**config.mk**
```make
export PLATFORM = asap7
export DESIGN_NAME = axi_r_burst_buffer
export DESIGN_NICKNAME = d
export VERILOG_FILES = /design/src/rtl/axi_slice_pkg.sv /design/src/rtl/axi_buffer_ram.sv /design/src/rtl/axi_r_burst_buffer.sv
export SDC_FILE = /design/constraint.sdc
export NUM_CORES = 1
export LEC_CHECK = 0
export ABC_AREA = 1
export BUFFER_PORTS_ARGS = -buffer_cell BUFx3_ASAP7_75t_R
export CELL_PAD_IN_SITES_DETAIL_PLACEMENT = 1
export CELL_PAD_IN_SITES_GLOBAL_PLACEMENT = 1
export CORE_MARGIN = 1.2
export CORE_UTILIZATION = 40
export CORNER = WC
export CTS_CLUSTER_DIAMETER = 8
export DETAILED_ROUTE_END_ITERATION = 12
export PLACE_DENSITY_LB_ADDON = 0.3
export SETUP_SLACK_MARGIN = 30.0
export SYNTH_ARGS = -nofsm -noshare
export SYNTH_HDL_FRONTEND = slang
export SYNTH_HIERARCHICAL = 1
export SYNTH_MINIMUM_KEEP_SIZE = 0
export SYNTH_SLANG_ARGS = --single-unit
```
**constraint.sdc**
```tcl
# times in ps, capacitances in fF
create_clock -name clk_i -period 670 [get_ports clk_i]
set_clock_uncertainty 15 [all_clocks]
set_input_delay 33.5 -clock clk_i [delete_from_list [all_inputs] [get_ports clk_i]]
set_output_delay 33.5 -clock clk_i [all_outputs]
set_load 2 [all_outputs]
```
**src/rtl/axi_slice_pkg.sv**
```systemverilog
// Shared AXI R-channel definitions: response encodings and the packed beat width.
package axi_slice_pkg;

  typedef enum logic [1:0] {
    RESP_OKAY   = 2'b00,
    RESP_EXOKAY = 2'b01,
    RESP_SLVERR = 2'b10,
    RESP_DECERR = 2'b11
  } axi_resp_e;

  // Stored beat layout is {id, user, data, resp[1:0], last}.
  function automatic int r_beat_width(input int data_w, input int user_w, input int id_w);
    return 3 + data_w + user_w + id_w;
  endfunction

endpackage

```
**src/rtl/axi_buffer_ram.sv**
```systemverilog
// Flat-width register file: one synchronous write port, one asynchronous read port.
module axi_buffer_ram #(
  parameter int WIDTH = 8,
  parameter int DEPTH = 8
) (
  input  logic                     clk_i,
  input  logic                     test_en_i,
  input  logic                     we_i,
  input  logic [$clog2(DEPTH)-1:0] waddr_i,
  input  logic [WIDTH-1:0]         wdata_i,
  input  logic [$clog2(DEPTH)-1:0] raddr_i,
  output logic [WIDTH-1:0]         rdata_o
);

  logic [WIDTH-1:0] mem_q [DEPTH];

  // Test enable only reaches the storage boundary; it carries no function here.
  logic unused_test_en;
  assign unused_test_en = test_en_i;

  always_ff @(posedge clk_i) begin
    if (we_i) begin
      mem_q[waddr_i] <= wdata_i;
    end
  end

  assign rdata_o = mem_q[raddr_i];

endmodule

```
**src/rtl/axi_r_burst_buffer.sv**
```systemverilog
// AXI R-channel beat buffer with optional store-and-forward release of whole bursts.
module axi_r_burst_buffer
  import axi_slice_pkg::*;
#(
  parameter  int ID_WIDTH     = 4,
  parameter  int DATA_WIDTH   = 64,
  parameter  int USER_WIDTH   = 6,
  parameter  int BUFFER_DEPTH = 8,
  parameter  int STORE_FWD    = 0,
  localparam int CNT_W        = $clog2(BUFFER_DEPTH) + 1
) (
  input  logic                  clk_i,
  input  logic                  rst_ni,
  input  logic                  test_en_i,
  input  logic                  slave_valid_i,
  input  logic [DATA_WIDTH-1:0] slave_data_i,
  input  logic [1:0]            slave_resp_i,
  input  logic [USER_WIDTH-1:0] slave_user_i,
  input  logic [ID_WIDTH-1:0]   slave_id_i,
  input  logic                  slave_last_i,
  output logic                  slave_ready_o,
  output logic                  master_valid_o,
  output logic [DATA_WIDTH-1:0] master_data_o,
  output logic [1:0]            master_resp_o,
  output logic [USER_WIDTH-1:0] master_user_o,
  output logic [ID_WIDTH-1:0]   master_id_o,
  output logic                  master_last_o,
  input  logic                  master_ready_i,
  output logic [CNT_W-1:0]      fill_o,
  output logic [CNT_W-1:0]      bursts_o
);

  localparam int PTR_W  = $clog2(BUFFER_DEPTH);
  localparam int BEAT_W = r_beat_width(DATA_WIDTH, USER_WIDTH, ID_WIDTH);

  logic [PTR_W-1:0]  wr_ptr_q, wr_ptr_d;
  logic [PTR_W-1:0]  rd_ptr_q, rd_ptr_d;
  logic [CNT_W-1:0]  fill_q, fill_d;
  logic [CNT_W-1:0]  bursts_q, bursts_d;
  logic [BEAT_W-1:0] wr_beat, rd_beat;
  logic              full, push, pop, push_last, pop_last;

  assign full           = (fill_q == CNT_W'(BUFFER_DEPTH));
  assign slave_ready_o  = (fill_q < CNT_W'(BUFFER_DEPTH));
  // Being full with no last stored forces release, else a long burst would deadlock.
  assign master_valid_o = (fill_q != '0) &&
                          ((STORE_FWD == 0) || (bursts_q != '0) || full);

  assign push      = slave_valid_i && slave_ready_o;
  assign pop       = master_valid_o && master_ready_i;
  assign push_last = push && slave_last_i;
  assign pop_last  = pop && rd_beat[0];

  assign wr_beat = {slave_id_i, slave_user_i, slave_data_i, slave_resp_i, slave_last_i};
  assign {master_id_o, master_user_o, master_data_o, master_resp_o, master_last_o} = rd_beat;

  axi_buffer_ram #(
    .WIDTH (BEAT_W),
    .DEPTH (BUFFER_DEPTH)
  ) u_ram (
    .clk_i     (clk_i),
    .test_en_i (test_en_i),
    .we_i      (push),
    .waddr_i   (wr_ptr_q),
    .wdata_i   (wr_beat),
    .raddr_i   (rd_ptr_q),
    .rdata_o   (rd_beat)
  );

  always_comb begin
    wr_ptr_d = wr_ptr_q;
    rd_ptr_d = rd_ptr_q;
    fill_d   = fill_q;
    bursts_d = bursts_q;
    // Depth is a power of two, so pointers wrap by natural overflow.
    if (push) wr_ptr_d = wr_ptr_q + PTR_W'(1);
    if (pop)  rd_ptr_d = rd_ptr_q + PTR_W'(1);
    case ({push, pop})
      2'b10:   fill_d = fill_q + CNT_W'(1);
      2'b01:   fill_d = fill_q - CNT_W'(1);
      default: fill_d = fill_q;
    endcase
    case ({push_last, pop_last})
      2'b10:   bursts_d = bursts_q + CNT_W'(1);
      2'b01:   bursts_d = bursts_q - CNT_W'(1);
      default: bursts_d = bursts_q;
    endcase
  end

  always_ff @(posedge clk_i or negedge rst_ni) begin
    if (!rst_ni) begin
      wr_ptr_q <= '0;
      rd_ptr_q <= '0;
      fill_q   <= '0;
      bursts_q <= '0;
    end else begin
      wr_ptr_q <= wr_ptr_d;
      rd_ptr_q <= rd_ptr_d;
      fill_q   <= fill_d;
      bursts_q <= bursts_d;
    end
  end

  assign fill_o   = fill_q;
  assign bursts_o = bursts_q;

endmodule

```
; Yosys cells after proc, flatten, opt, wreduce, memory -nomap -nowiden
; Memory sizes are Yosys's and may differ from the RTL's.
; Index checks and enable logic that the tools add are counted.
[totals]
inputBits = 82
mem_bits_rw = 616
output_inout_bits = 87
wordCells = 27
regBits = 14
mem_count = 1
[op_classes]
eq_ne = 4
add_sub_neg = 6
reduce_logical = 7
order_cmp = 1
mux = 4
[mem_list]
columns = memory, words, width, rd, rd_clocked_by_memory_dff, write_ports, line_no
row1 = u_ram.mem_q, 8, 77, 1, 0, 1, axi_buffer_ram.sv:15  ; logic [WIDTH-1:0] mem_q [DEPTH];
[ops]
columns = op, n
row1 = 4-bit one-hot mux with 2 select lines, 2
row2 = 4-bit by 1-bit adder with 4-bit output (second input constant), 2
row3 = 4-bit by 1-bit subtractor with 4-bit output (second input constant), 2
row4 = 3-bit by 1-bit adder with 3-bit output (second input constant), 2
row5 = 2-bit by 1-bit equality test with 1-bit output (second input constant), 2
row6 = 2-bit equality test (second input constant), 2
row7 = 1-bit logical AND, 4
row8 = 4-bit less-than comparator (second input constant), 1
row9 = 2-bit nonzero test, 2
row10 = 4-bit nonzero test, 1
row11 = 1-bit 2-to-1 mux, 2

; Depth between registers and ports, before layout
; Gate-level depths: netlist of run 1.
[logic_depth]
depth_word = 5
mapped_depth = 16
depth_no_buf = 14

; Hierarchy
; Netlist of run 1, hierarchy kept.
[by_module_without_submodules]
columns = mod, instances, area_each_um2, seq_area_each_um2, cells_each
row1 = axi_buffer_ram, 1, 418.023, 179.626, 3120
row2 = axi_r_burst_buffer, 1, 12.845, 5.307, 93

; Worst setup path before layout of run 1
; No wires, ideal clock.
[synth_timing]
kind = register to register
startpoint = reg rd_ptr_q[0]
endpoint = reg bursts_q[2], in the netlist bursts_o[2]
t_required_ps = 619.1
path_stages_with_launch = 17
period_less_slack_ps = 675.2
path_slack_ps = -5.2
arrival_time_ps = 624.4
path_buffers = 3
setup_time_ps = 35.9
path_cell_list = DFFASRHQNx1 INVx1 BUFx2 BUFx2 BUFx2 AOI21x1 AOI21x1 AOI22x1 INVx1 NOR2x2 NAND2x2 INVx1 FAx1 INVx1 NAND2x1 AOI21x1 NOR2x1
[synth_between]
elab_chain_len = 4
elab_cells_between_ends = 6
classes_between = eq/ne (2) / mux (1) / reduce/logical (2) / memory (1)
[synth_rtl]
columns = item, line_no
row1 = "start, declared", axi_r_burst_buffer.sv:37  ; logic [PTR_W-1:0] rd_ptr_q, rd_ptr_d;
row2 = "start signal, assigned", axi_r_burst_buffer.sv:98  ; rd_ptr_q <= rd_ptr_d;
row3 = memory read 8 x 77 bit *, n/a
row4 = via master_last_o, axi_r_burst_buffer.sv:27  ; output logic master_last_o,
row5 = 1-bit logical AND *, axi_r_burst_buffer.sv:52  ; assign pop_last = pop && rd_beat[0];
row6 = 2-bit by 1-bit equality test with 1-bit output or 2-bit equality test (tied branches), axi_r_burst_buffer.sv:83  ; case ({push_last, pop_last})
row7 = 4-bit one-hot mux with 2 select lines or 2-bit nonzero test (tied branches), n/a
row8 = "end signal, assigned", axi_r_burst_buffer.sv:100  ; bursts_q <= bursts_d;
row9 = "end, declared", axi_r_burst_buffer.sv:39  ; logic [CNT_W-1:0] bursts_q, bursts_d;
; The timed path passes the listed nets; every way through them passes the cells marked *.
; A chain may end at the register's enable or synchronous reset.

; Worst setup path after layout of run 1
[layout_timing]
startpoint = reg rd_ptr_q[0]
endpoint = out master_data_o[0]
[layout_between]
elab_chain_len = 1
[layout_rtl]
columns = item, line_no
row1 = memory read 8 x 77 bit, n/a
row2 = "end, declared", axi_r_burst_buffer.sv:23  ; output logic [DATA_WIDTH-1:0] master_data_o,
; Every way passes these cells.

==> results of run 1 <==
-- flip-flops by register name (all words and copies together) (netlist names) --
register     flops
fill_o           4
u_ram/mem_q    616
rd_ptr_q         3
bursts_o         4
wr_ptr_q         3
-- through the flow --
step           power [µW]  hold slack (ps)  cells   util  cell area, µm²
5_1_grt              5900             1.04   4027  0.468             501
2_1_floorplan        4250            -9.75   3226      -             432
4_1_cts              5620           0.0173   4009  0.463             496
6_report             5680             11.4   4027  0.468             501
3_5_place_dp         4740             27.7   3526  0.414             443
3_3_place_gp         4690             26.4   3526  0.414             443
-- cells in the final DEF (no fill, tap or decap), drive strengths merged --
cell and count:
XOR2 10, OA21 310, OR2 1, AO21 310, AND2 3, NOR3 1, DFFASRHQN 14, BUF 717
NAND2 483, AOI21 468, AOI22 77, NOR2 322, NAND3 1, DFFHQN 616, AND3 3, OAI21 158
INV 203, TIEHI 14, FA 3, CKINVDC 10
-- kinds of logic (layout without fill, tap and decap cells) --
group,count (synthesis),count (layout),synth area share
compound gates,1323,1323,0.332
simple gates,814,814,0.168
flops,630,630,0.429
buf+inv,432,930,0.0659
xor+xnor,10,10,0.00372
fa+ha+maj,3,3,0.00142
other cells,1,14,0.000102
-- worst max path at each step --
stage	start	endpoint	slack, ps
finish	rd_ptr_q[0]$_DFFE_PN0P_	master_data_o[0]	39
global route	rd_ptr_q[0]$_DFFE_PN0P_	master_data_o[58]	12
CTS	rd_ptr_q[1]$_DFFE_PN0P_	master_data_o[32]	15
detailed placement	rd_ptr_q[0]$_DFFE_PN0P_	bursts_o[2]$_DFFE_PN0P_	41
global placement	rd_ptr_q[0]$_DFFE_PN0P_	bursts_o[2]$_DFFE_PN0P_	41
floorplan	rd_ptr_q[0]$_DFFE_PN0P_	bursts_o[2]$_DFFE_PN0P_	30
-- critical path: stages, from the launching register on --
cell and delay [ps]:
DFFASRHQNx1 114, INVx4 42, BUFx8 83, AOI21x1 44, OAI21x1 22, AOI22x1 36, BUFx3 40
-- cell type report --
type	count	area, µm²	area share
Clock buffer	57	16.4	0.0327
Clock inverter	27	5.16	0.0103
Inverter	185	8.63	0.0172
Multi-Input combinational cell	2150	220	0.439
Sequential cell	630	185	0.369
Tap cell	303	8.84	0.0176
Tie cell	14	0.612	0.00122
Timing Repair Buffer	660	56.8	0.113
Timing Repair inverter	1	0.0583	0.000116
-- repair_timing --
item,4_1_cts,5_1_grt
setup buffers,5,12
hold endpoints to repair,642,0
resized for setup,53,67
hold buffers,394,0
pin swaps,0,5
setup endpoints to repair,76,77
gates cloned,0,6
-- routing by layer --
layer,track usage,wire length (µm)
M2,0.231,4330
M3,0.204,5080
M4,0.0193,570
M5,0.0134,183
M6,0,0
M7,0,0
-- report_power, final --
part           total (µW)  switching, µW  internal, µW
logic                2790           1450          1330
clock network         794            364           430
registers            2090            372          1720
total                5680           2190          3480
==> flow_summary_export.csv, run 1 <==
group,metric,value,unit
outcome,status,"complete, no violations",
logic_synthesis,syn_area_per_cell,0.134,µm²
routing,drt-initial-drc-count,427,
worst_hold_path,hold_path_startpoint,"slave_data_i[43]",
timing,fmax,1580,MHz
cells_and_area,drive_above_1_share,0.305,
critical_path,rr_startpoint,"rd_ptr_q[0]$_DFFE_PN0P_",
place,dp_hpwl,6010,µm
routing,vias,29602,
timing,slew_violations,0,
power_and_ir_drop,p_leak,5.40,µW
critical_path,timing.rr.end,"bursts_o[2]$_DFFE_PN0P_",
routing,firstDrtPassIters,4,
critical_path,crit_path_end_kind,"output port",
floorplan,io_pins,169,
timing,worst_pin_slew,248,ps
cts,cts.path.max_buffers,3,
timing,period_share,0.943,
logic_synthesis,ys.warnings.count,33,
cells_and_area,area_growth,16.3,%
global_route,grt_first_pass_wirelength,15600,µm
floorplan,rows,121,
timing,setup-tns-final,0,ps
logic_synthesis,syn_area,431,µm²
critical_path,cp-start-kind,"flip-flop",
logic_synthesis,yosysMostFrequentCell,"DFFHQNx1",
power_and_ir_drop,irDropWorstVdd,5.47,mV
routing,post-route-drc-count,0,
timing,hold_viol,0,
floorplan,die_y,35.2,µm
logic_synthesis,netlist.area_leader.share,0.417,
floorplan,dieWidth,35.2,µm
place,portBuffers,167,
routing,ant_nets,0,
critical_path,cp_max_fo,76,
cts,cts.clk_slew.worst_paths,23,ps
floorplan,initial_utilization,0.402,
power_and_ir_drop,p_per_area,11300,nW/µm²
critical_path,reg2reg_slack,55,ps
cts,numCtsBuffers,45,
routing,wl_per_cell,2.53,µm
critical_path,cp.arrival,583,ps
routing,routed_wl,10200,µm
timing,rsz0062_at_grt,"yes",
worst_hold_path,min_to,"u_ram/mem_q[6][46]$_DFFE_PP_",
cells_and_area,fill_cells,6676,
logic_synthesis,yosys_most_used_dff,"DFFHQNx1",
timing,fin_crit,631,ps
cells_and_area,final_nets,3772,
logic_synthesis,synth_area_leader_cell,"DFFHQNx1",
global_route,grt_pass1_vias,29087,
routing,vias_per_cell,7.35,
critical_path,path_class,"reg2out",
global_route,grt.overflow.total,0,
cts,cts_root_buffer,"BUFx8",
logic_synthesis,async_reset_ff_frac,0.0222,
logic_synthesis,seq_area_frac_synth,0.429,
cts,cts_max_level,2,
worst_hold_path,min_path_cells,5,
place,post-place-ws,41.0,ps
cts,clock-sinks,630,
logic_synthesis,synth_seq_cells,630,
timing,setup_ws,38.5,ps
critical_path,reg2regPathDepth,15,
logic_synthesis,syn_inst,3213,
cts,cts_tree,"done",
floorplan,core_area,1070,µm²
critical_path,required,622,ps
floorplan,floorplan.die_area,1240,µm²
cts,clk_latency,146,ps
run,cap_violations,0,
global_route,grtUsageTotal,0.0966,
timing,slew_headroom,0.226,
timing,setup_viol,0,
place,gp_congestion,0.534,
logic_synthesis,synth_area_leaders,"DFFHQNx1 (42%), AOI21x1 (13%), NAND2x1 (9.6%), OA21x2 (7.3%), NOR2x1 (6.4%)",
global_route,grt_max_degree,77,
worst_hold_path,hold_class,"in2reg",
logic_synthesis,ys_types,27,
logic_synthesis,yosys-top-cells-count,"DFFHQNx1 (616), NAND2x1 (473), AOI21x1 (468)",
cells_and_area,antennaDiodeCount,0,
No activity file was read; power rests on OpenSTA's default activity.
==> inputs of run 2 (changes only) <==
--- a/config.mk
+++ b/config.mk
@@ -10,11 +10,11 @@
 export CELL_PAD_IN_SITES_DETAIL_PLACEMENT = 1
 export CELL_PAD_IN_SITES_GLOBAL_PLACEMENT = 1
 export CORE_MARGIN = 1.2
-export CORE_UTILIZATION = 40
+export CORE_UTILIZATION = 45
 export CORNER = WC
 export CTS_CLUSTER_DIAMETER = 8
 export DETAILED_ROUTE_END_ITERATION = 12
-export PLACE_DENSITY_LB_ADDON = 0.3
+export PLACE_DENSITY_LB_ADDON = 0.1
 export SETUP_SLACK_MARGIN = 30.0
 export SYNTH_ARGS = -nofsm -noshare
 export SYNTH_HDL_FRONTEND = slang
==> flow_summary_export.csv, run 2 (synthesis results as in run 1) <==
group,metric,value,unit
worst_hold_path,hold_class,"in2reg",
worst_hold_path,min_to,"u_ram/mem_q[2][16]$_DFFE_PP_",
routing,wl_per_cell,2.53,µm
timing,rsz0062_at_grt,"yes",
timing,slew_violations,0,
timing,fin_crit,636,ps
cells_and_area,drive_above_1_share,0.305,
cts,cts_max_level,2,
timing,slew_headroom,0.181,
routing,post-route-drc-count,0,
critical_path,crit_path_end_kind,"output port",
cells_and_area,final_common_cell,"DFFHQNx1",
cts,clock-sinks,630,
critical_path,timing.rr.end,"bursts_o[2]$_DFFE_PN0P_",
place,gp_congestion,0.542,
routing,drt-initial-drc-count,445,
critical_path,path_class,"reg2out",
routing,ant_nets,0,
global_route,grt.overflow.total,0,
routing,firstDrtPassIters,4,
cts,cts.path.max_buffers,3,
cts,clk_latency,145,ps
timing,period_share,0.949,
cells_and_area,largest_reg_flops,616,
cts,cts_tree,"done",
floorplan,floorplan.die_area,1110,µm²
floorplan,die_y,33.3,µm
timing,setup_viol,0,
worst_hold_path,hold_path_startpoint,"slave_data_i[13]",
power_and_ir_drop,p_leak,5.51,µW
critical_path,reg2regPathDepth,15,
power_and_ir_drop,irDropWorstVdd,3.36,mV
cells_and_area,layout_common_cells,"DFFHQNx1 (616), AOI21x1 (468), NAND2x1 (454)",
run,cap_violations,0,
floorplan,core_area,951,µm²
global_route,grt_first_pass_wirelength,15600,µm
timing,hold_viol,0,
place,dpl_cell_area,443,µm²
critical_path,cp-start-kind,"flip-flop",
floorplan,io_pins,169,
floorplan,initial_utilization,0.453,
routing,vias,29896,
power_and_ir_drop,p_per_area,11400,nW/µm²
critical_path,cp.arrival,587,ps
timing,fmax,1570,MHz
outcome,status,"complete, no violations",
global_route,grt_max_degree,59,
place,portBuffers,167,
timing,setup-tns-final,0,ps
cells_and_area,area_growth,17.4,%
critical_path,rr_startpoint,"rd_ptr_q[0]$_DFFE_PN0P_",
timing,worst_pin_slew,262,ps
cells_and_area,design_area,506,µm²
critical_path,reg2reg_slack,53,ps
floorplan,rows,114,
cts,numCtsBuffers,47,
cells_and_area,final_nets,3804,
cts,cts_root_buffer,"BUFx8",
critical_path,cp_max_fo,52,
critical_path,required,622,ps
global_route,grtUsageTotal,0.108,
routing,vias_per_cell,7.40,
cts,cts.clk_slew.worst_paths,22,ps
worst_hold_path,min_path_cells,5,
cells_and_area,antennaDiodeCount,0,
cells_and_area,top_register,"u_ram/mem_q",
global_route,grt_pass1_vias,29045,
place,dp_hpwl,5870,µm
floorplan,dieWidth,33.3,µm
routing,routed_wl,10200,µm
-- run 2: layout make-up --
type	instances	area [µm²]
clock inverter	25	5.64
sequential	630	185
inverter	185	8.66
clock buffer	59	16.8
timing repair buffer	691	62.4
tie	14	0.612
multi-input combinational	2150	219
fill	6347	445
tap	286	8.34
-- run 2: how the worst max path moves through the flow --
stage                             from                       to  slack [ps]
2_1_floorplan  rd_ptr_q[0]$_DFFE_PN0P_  bursts_o[2]$_DFFE_PN0P_          30
3_3_place_gp   rd_ptr_q[0]$_DFFE_PN0P_        master_data_o[14]          42
3_5_place_dp   rd_ptr_q[0]$_DFFE_PN0P_        master_data_o[14]          33
4_1_cts        rd_ptr_q[0]$_DFFE_PN0P_  bursts_o[2]$_DFFE_PN0P_          21
5_1_grt        rd_ptr_q[0]$_DFFE_PN0P_        master_data_o[49]          10
6_report       rd_ptr_q[0]$_DFFE_PN0P_        master_data_o[43]          34
-- run 2: where the power goes --
part,total [µW],switching (µW),leakage (µW),internal [µW]
logic,2850,1460,3.09,1390
registers,2090,366,2.00,1720
clock network,806,365,0.422,440
total,5750,2190,5.51,3550
-- run 2: layer usage --
metal,vias up,wire (µm),global-route usage
M1,11636,-,-
M2,17160,4370,0.255
M3,923,5140,0.230
M4,174,509,0.0176
M5,3,200,0.0175
M6,0,3,0
M7,-,0,0
-- run 2: critical path, cell delays in order, from the launching register on --
cell,delay [ps]
DFFASRHQNx1,104
INVx4,38
BUFx16f,47
BUFx10,80
AOI21x1,25
OAI21x1,26
AOI22x1,29
BUFx3,37
-- run 2: timing repair --
| action | 4_1_cts | 5_1_grt |
|---|---|---|
| setup buffers | 8 | 20 |
| resized for setup | 92 | 36 |
| gates cloned | 5 | 12 |
| hold buffers | 393 | 1 |
| setup endpoints to repair | 76 | 69 |
| endpoints found under the hold margin | 644 | 2 |
| pin swaps | 4 | 12 |
-- run 2: metrics by stage --
step                      setup slack, ps   util  cells  power [µW]  hold WS (ps)
after floorplan                      30.3      -   3226        4250         -9.75
after global placement               42.3  0.466   3517        4690          26.9
after detailed placement             32.8  0.466   3517        4730          28.0
after CTS                            21.3  0.526   4007        5690         0.253
after global routing                 10.3  0.532   4040        5970          1.54
final                                34.4  0.532   4040        5750          11.9
==> inputs of run 3 (changes only) <==
--- a/config.mk
+++ b/config.mk
@@ -15,6 +15,7 @@
 export CTS_CLUSTER_DIAMETER = 8
 export DETAILED_ROUTE_END_ITERATION = 12
 export PLACE_DENSITY_LB_ADDON = 0.1
+export REMOVE_ABC_BUFFERS = 1
 export SETUP_SLACK_MARGIN = 30.0
 export SYNTH_ARGS = -nofsm -noshare
 export SYNTH_HDL_FRONTEND = slang
==> flow_summary_export.csv, run 3 (synthesis results as in run 1) <==
group,metric,value,unit
cells_and_area,design_area,500,µm²
floorplan,die_y,33.3,µm
routing,ant_nets,0,
floorplan,initial_utilization,0.453,
global_route,grtUsageTotal,0.103,
floorplan,rows,114,
cts,cts_max_level,2,
cells_and_area,area_growth,16.1,%
outcome,status,"complete, no violations",
cts,clk_latency,144,ps
cts,clock-sinks,630,
cells_and_area,largest_reg_flops,616,
timing,setup_viol,0,
global_route,grt.overflow.total,0,
cells_and_area,seq_area,185,µm²
critical_path,cp_max_fo,5,
critical_path,path_class,"reg2reg",
global_route,grt_pass1_vias,28934,
critical_path,cp-start-kind,"flip-flop",
routing,routed_wl,9840,µm
timing,slew_violations,0,
cts,cts.clk_slew.worst_paths,26,ps
timing,setup-tns-final,0,ps
cells_and_area,top_register,"u_ram/mem_q",
timing,setup_ws,45.8,ps
floorplan,floorplan.die_area,1110,µm²
place,dp_hpwl,5500,µm
place,dpl_cell_area,441,µm²
cts,cts_tree,"done",
routing,vias,29364,
cells_and_area,final_common_cell,"DFFHQNx1",
critical_path,crit_path_end_kind,"flip-flop",
cells_and_area,final_nets,3761,
timing,worst_pin_slew,254,ps
cells_and_area,fill_cells,6184,
timing,period_share,0.932,
floorplan,core_area,951,µm²
routing,firstDrtPassIters,4,
power_and_ir_drop,irDropWorstVdd,4.00,mV
routing,wl_per_cell,2.46,µm
timing,hold_viol,0,
global_route,grt_first_pass_wirelength,15100,µm
power_and_ir_drop,p_per_area,11400,nW/µm²
critical_path,path_cells,"INVx5, BUFx3, BUFx6f, AOI21x1, AOI21x1, AOI22x1, INVx2, NOR2x2, NAND2x2, INVx1, FAx1, INVx1, NAND2x1, AOI21x1, NOR2x1",
run,cap_violations,0,
worst_hold_path,hold_class,"in2reg",
floorplan,io_pins,169,
critical_path,path_common_cell,"AOI21x1",
floorplan,dieWidth,33.3,µm
place,portBuffers,167,
timing,rsz0062_at_grt,"yes",
power_and_ir_drop,p_leak,5.40,µW
critical_path,cp.arrival,714,ps
critical_path,cpMaxStageDelayCell,"DFFASRHQNx1",
timing,slew_headroom,0.207,
routing,drt-initial-drc-count,369,
cells_and_area,layout_common_cells,"DFFHQNx1 (616), AOI21x1 (468), NAND2x1 (457)",
cells_and_area,drive_above_1_share,0.296,
cells_and_area,antennaDiodeCount,0,
timing,fin_crit,624,ps
cts,cts.path.max_buffers,3,
global_route,grt_max_degree,71,
critical_path,required,760,ps
critical_path,max_stage_delay,114,ps
place,post-place-ws,30.7,ps
timing,fmax,1600,MHz
cts,cts_root_buffer,"BUFx8",
cts,numCtsBuffers,48,
routing,post-route-drc-count,0,
place,gp_congestion,0.537,
routing,vias_per_cell,7.34,
cells_and_area,multi_input_area,218,µm²
-- run 3: changes by cell type in the layout (fill, tap and decap cells not counted), moves of 4 or more --
cell | before | now
BUFx2 | 441 | 407
INVx6 | 3 | 8
BUFx5 | 8 | 12
BUFx4f | 6 | 2
BUFx16f | 59 | 49
BUFx3 | 189 | 179
INVx5 | 7 | 12
-- run 3: worst max-delay path, delay by kind of cell (launching register included) --
kind / cells / cell delay [ps]
buffers and inverters: 6 / 190
AND/OR/NAND/NOR: 4 / 109
adder cells (fa/ha/maj): 1 / 60
flip-flops: 1 / 114
AO/OA/AOI/OAI: 4 / 95
-- run 3: path summary, 6_finish.rpt --
path	start	end	slack [ps]	cells past startpoint
max	rd_ptr_q[0]$_DFFE_PN0P_	bursts_o[2]$_DFFE_PN0P_	46	15
min	slave_data_i[16]	u_ram/mem_q[2][19]$_DFFE_PP_	9	5
max reg2reg	rd_ptr_q[0]$_DFFE_PN0P_	bursts_o[2]$_DFFE_PN0P_	46	15
min reg2reg	bursts_o[1]$_DFFE_PN0P_	bursts_o[1]$_DFFE_PN0P_	73	1
max in group asynchronous	rst_ni	wr_ptr_q[2]$_DFFE_PN0P_	574	7
min in group asynchronous	rst_ni	bursts_o[0]$_DFFE_PN0P_	22	7
-- run 3: where the power goes --
part | leakage [µW] | internal, µW | switching, µW
logic | 2.95 | 1350 | 1440
registers | 2.00 | 1720 | 363
clock network | 0.447 | 465 | 372
total | 5.40 | 3530 | 2170
-- run 3: metrics by stage --
step | cells | hold WS (ps) | total power (µW) | utilization
2_1_floorplan | 2979 | -9.75 | 4210 | -
5_1_grt | 4000 | 0.173 | 5930 | 0.526
3_3_place_gp | 3491 | 27.7 | 4680 | 0.464
3_5_place_dp | 3491 | 28.4 | 4720 | 0.464
6_report | 4000 | 8.96 | 5710 | 0.526
4_1_cts | 3973 | 0.0416 | 5650 | 0.520
-- run 3: timing repair --
item,CTS,global route
hold endpoints to repair,642,3
hold buffers,387,2
pin swaps,0,10
setup buffers,6,14
resized for setup,41,57
gates cloned,1,11
setup endpoints to repair,76,72
-- run 3: cell type report --
class / instances / share of cell area
clock buffers: 57 / 0.0349
clock inverters: 31 / 0.0112
inverters: 185 / 0.0172
multi-input cells: 2150 / 0.437
flip-flops and latches: 630 / 0.370
well taps: 286 / 0.0167
tie cells: 14 / 0.00122
repair buffers: 645 / 0.112
repair inverters: 2 / 0.000291
-- run 3: metal layers --
layer / track usage / share of wire / routed length (µm) / up-vias
M7: 0 / 0 / 0 / -
M6: 0 / 0 / 0 / 0
M5: 0.0142 / 0.019 / 184 / 0
M4: 0.0175 / 0.050 / 495 / 162
M3: 0.221 / 0.50 / 4970 / 873
M2: 0.246 / 0.43 / 4200 / 16776
M1: - / - / - / 11553
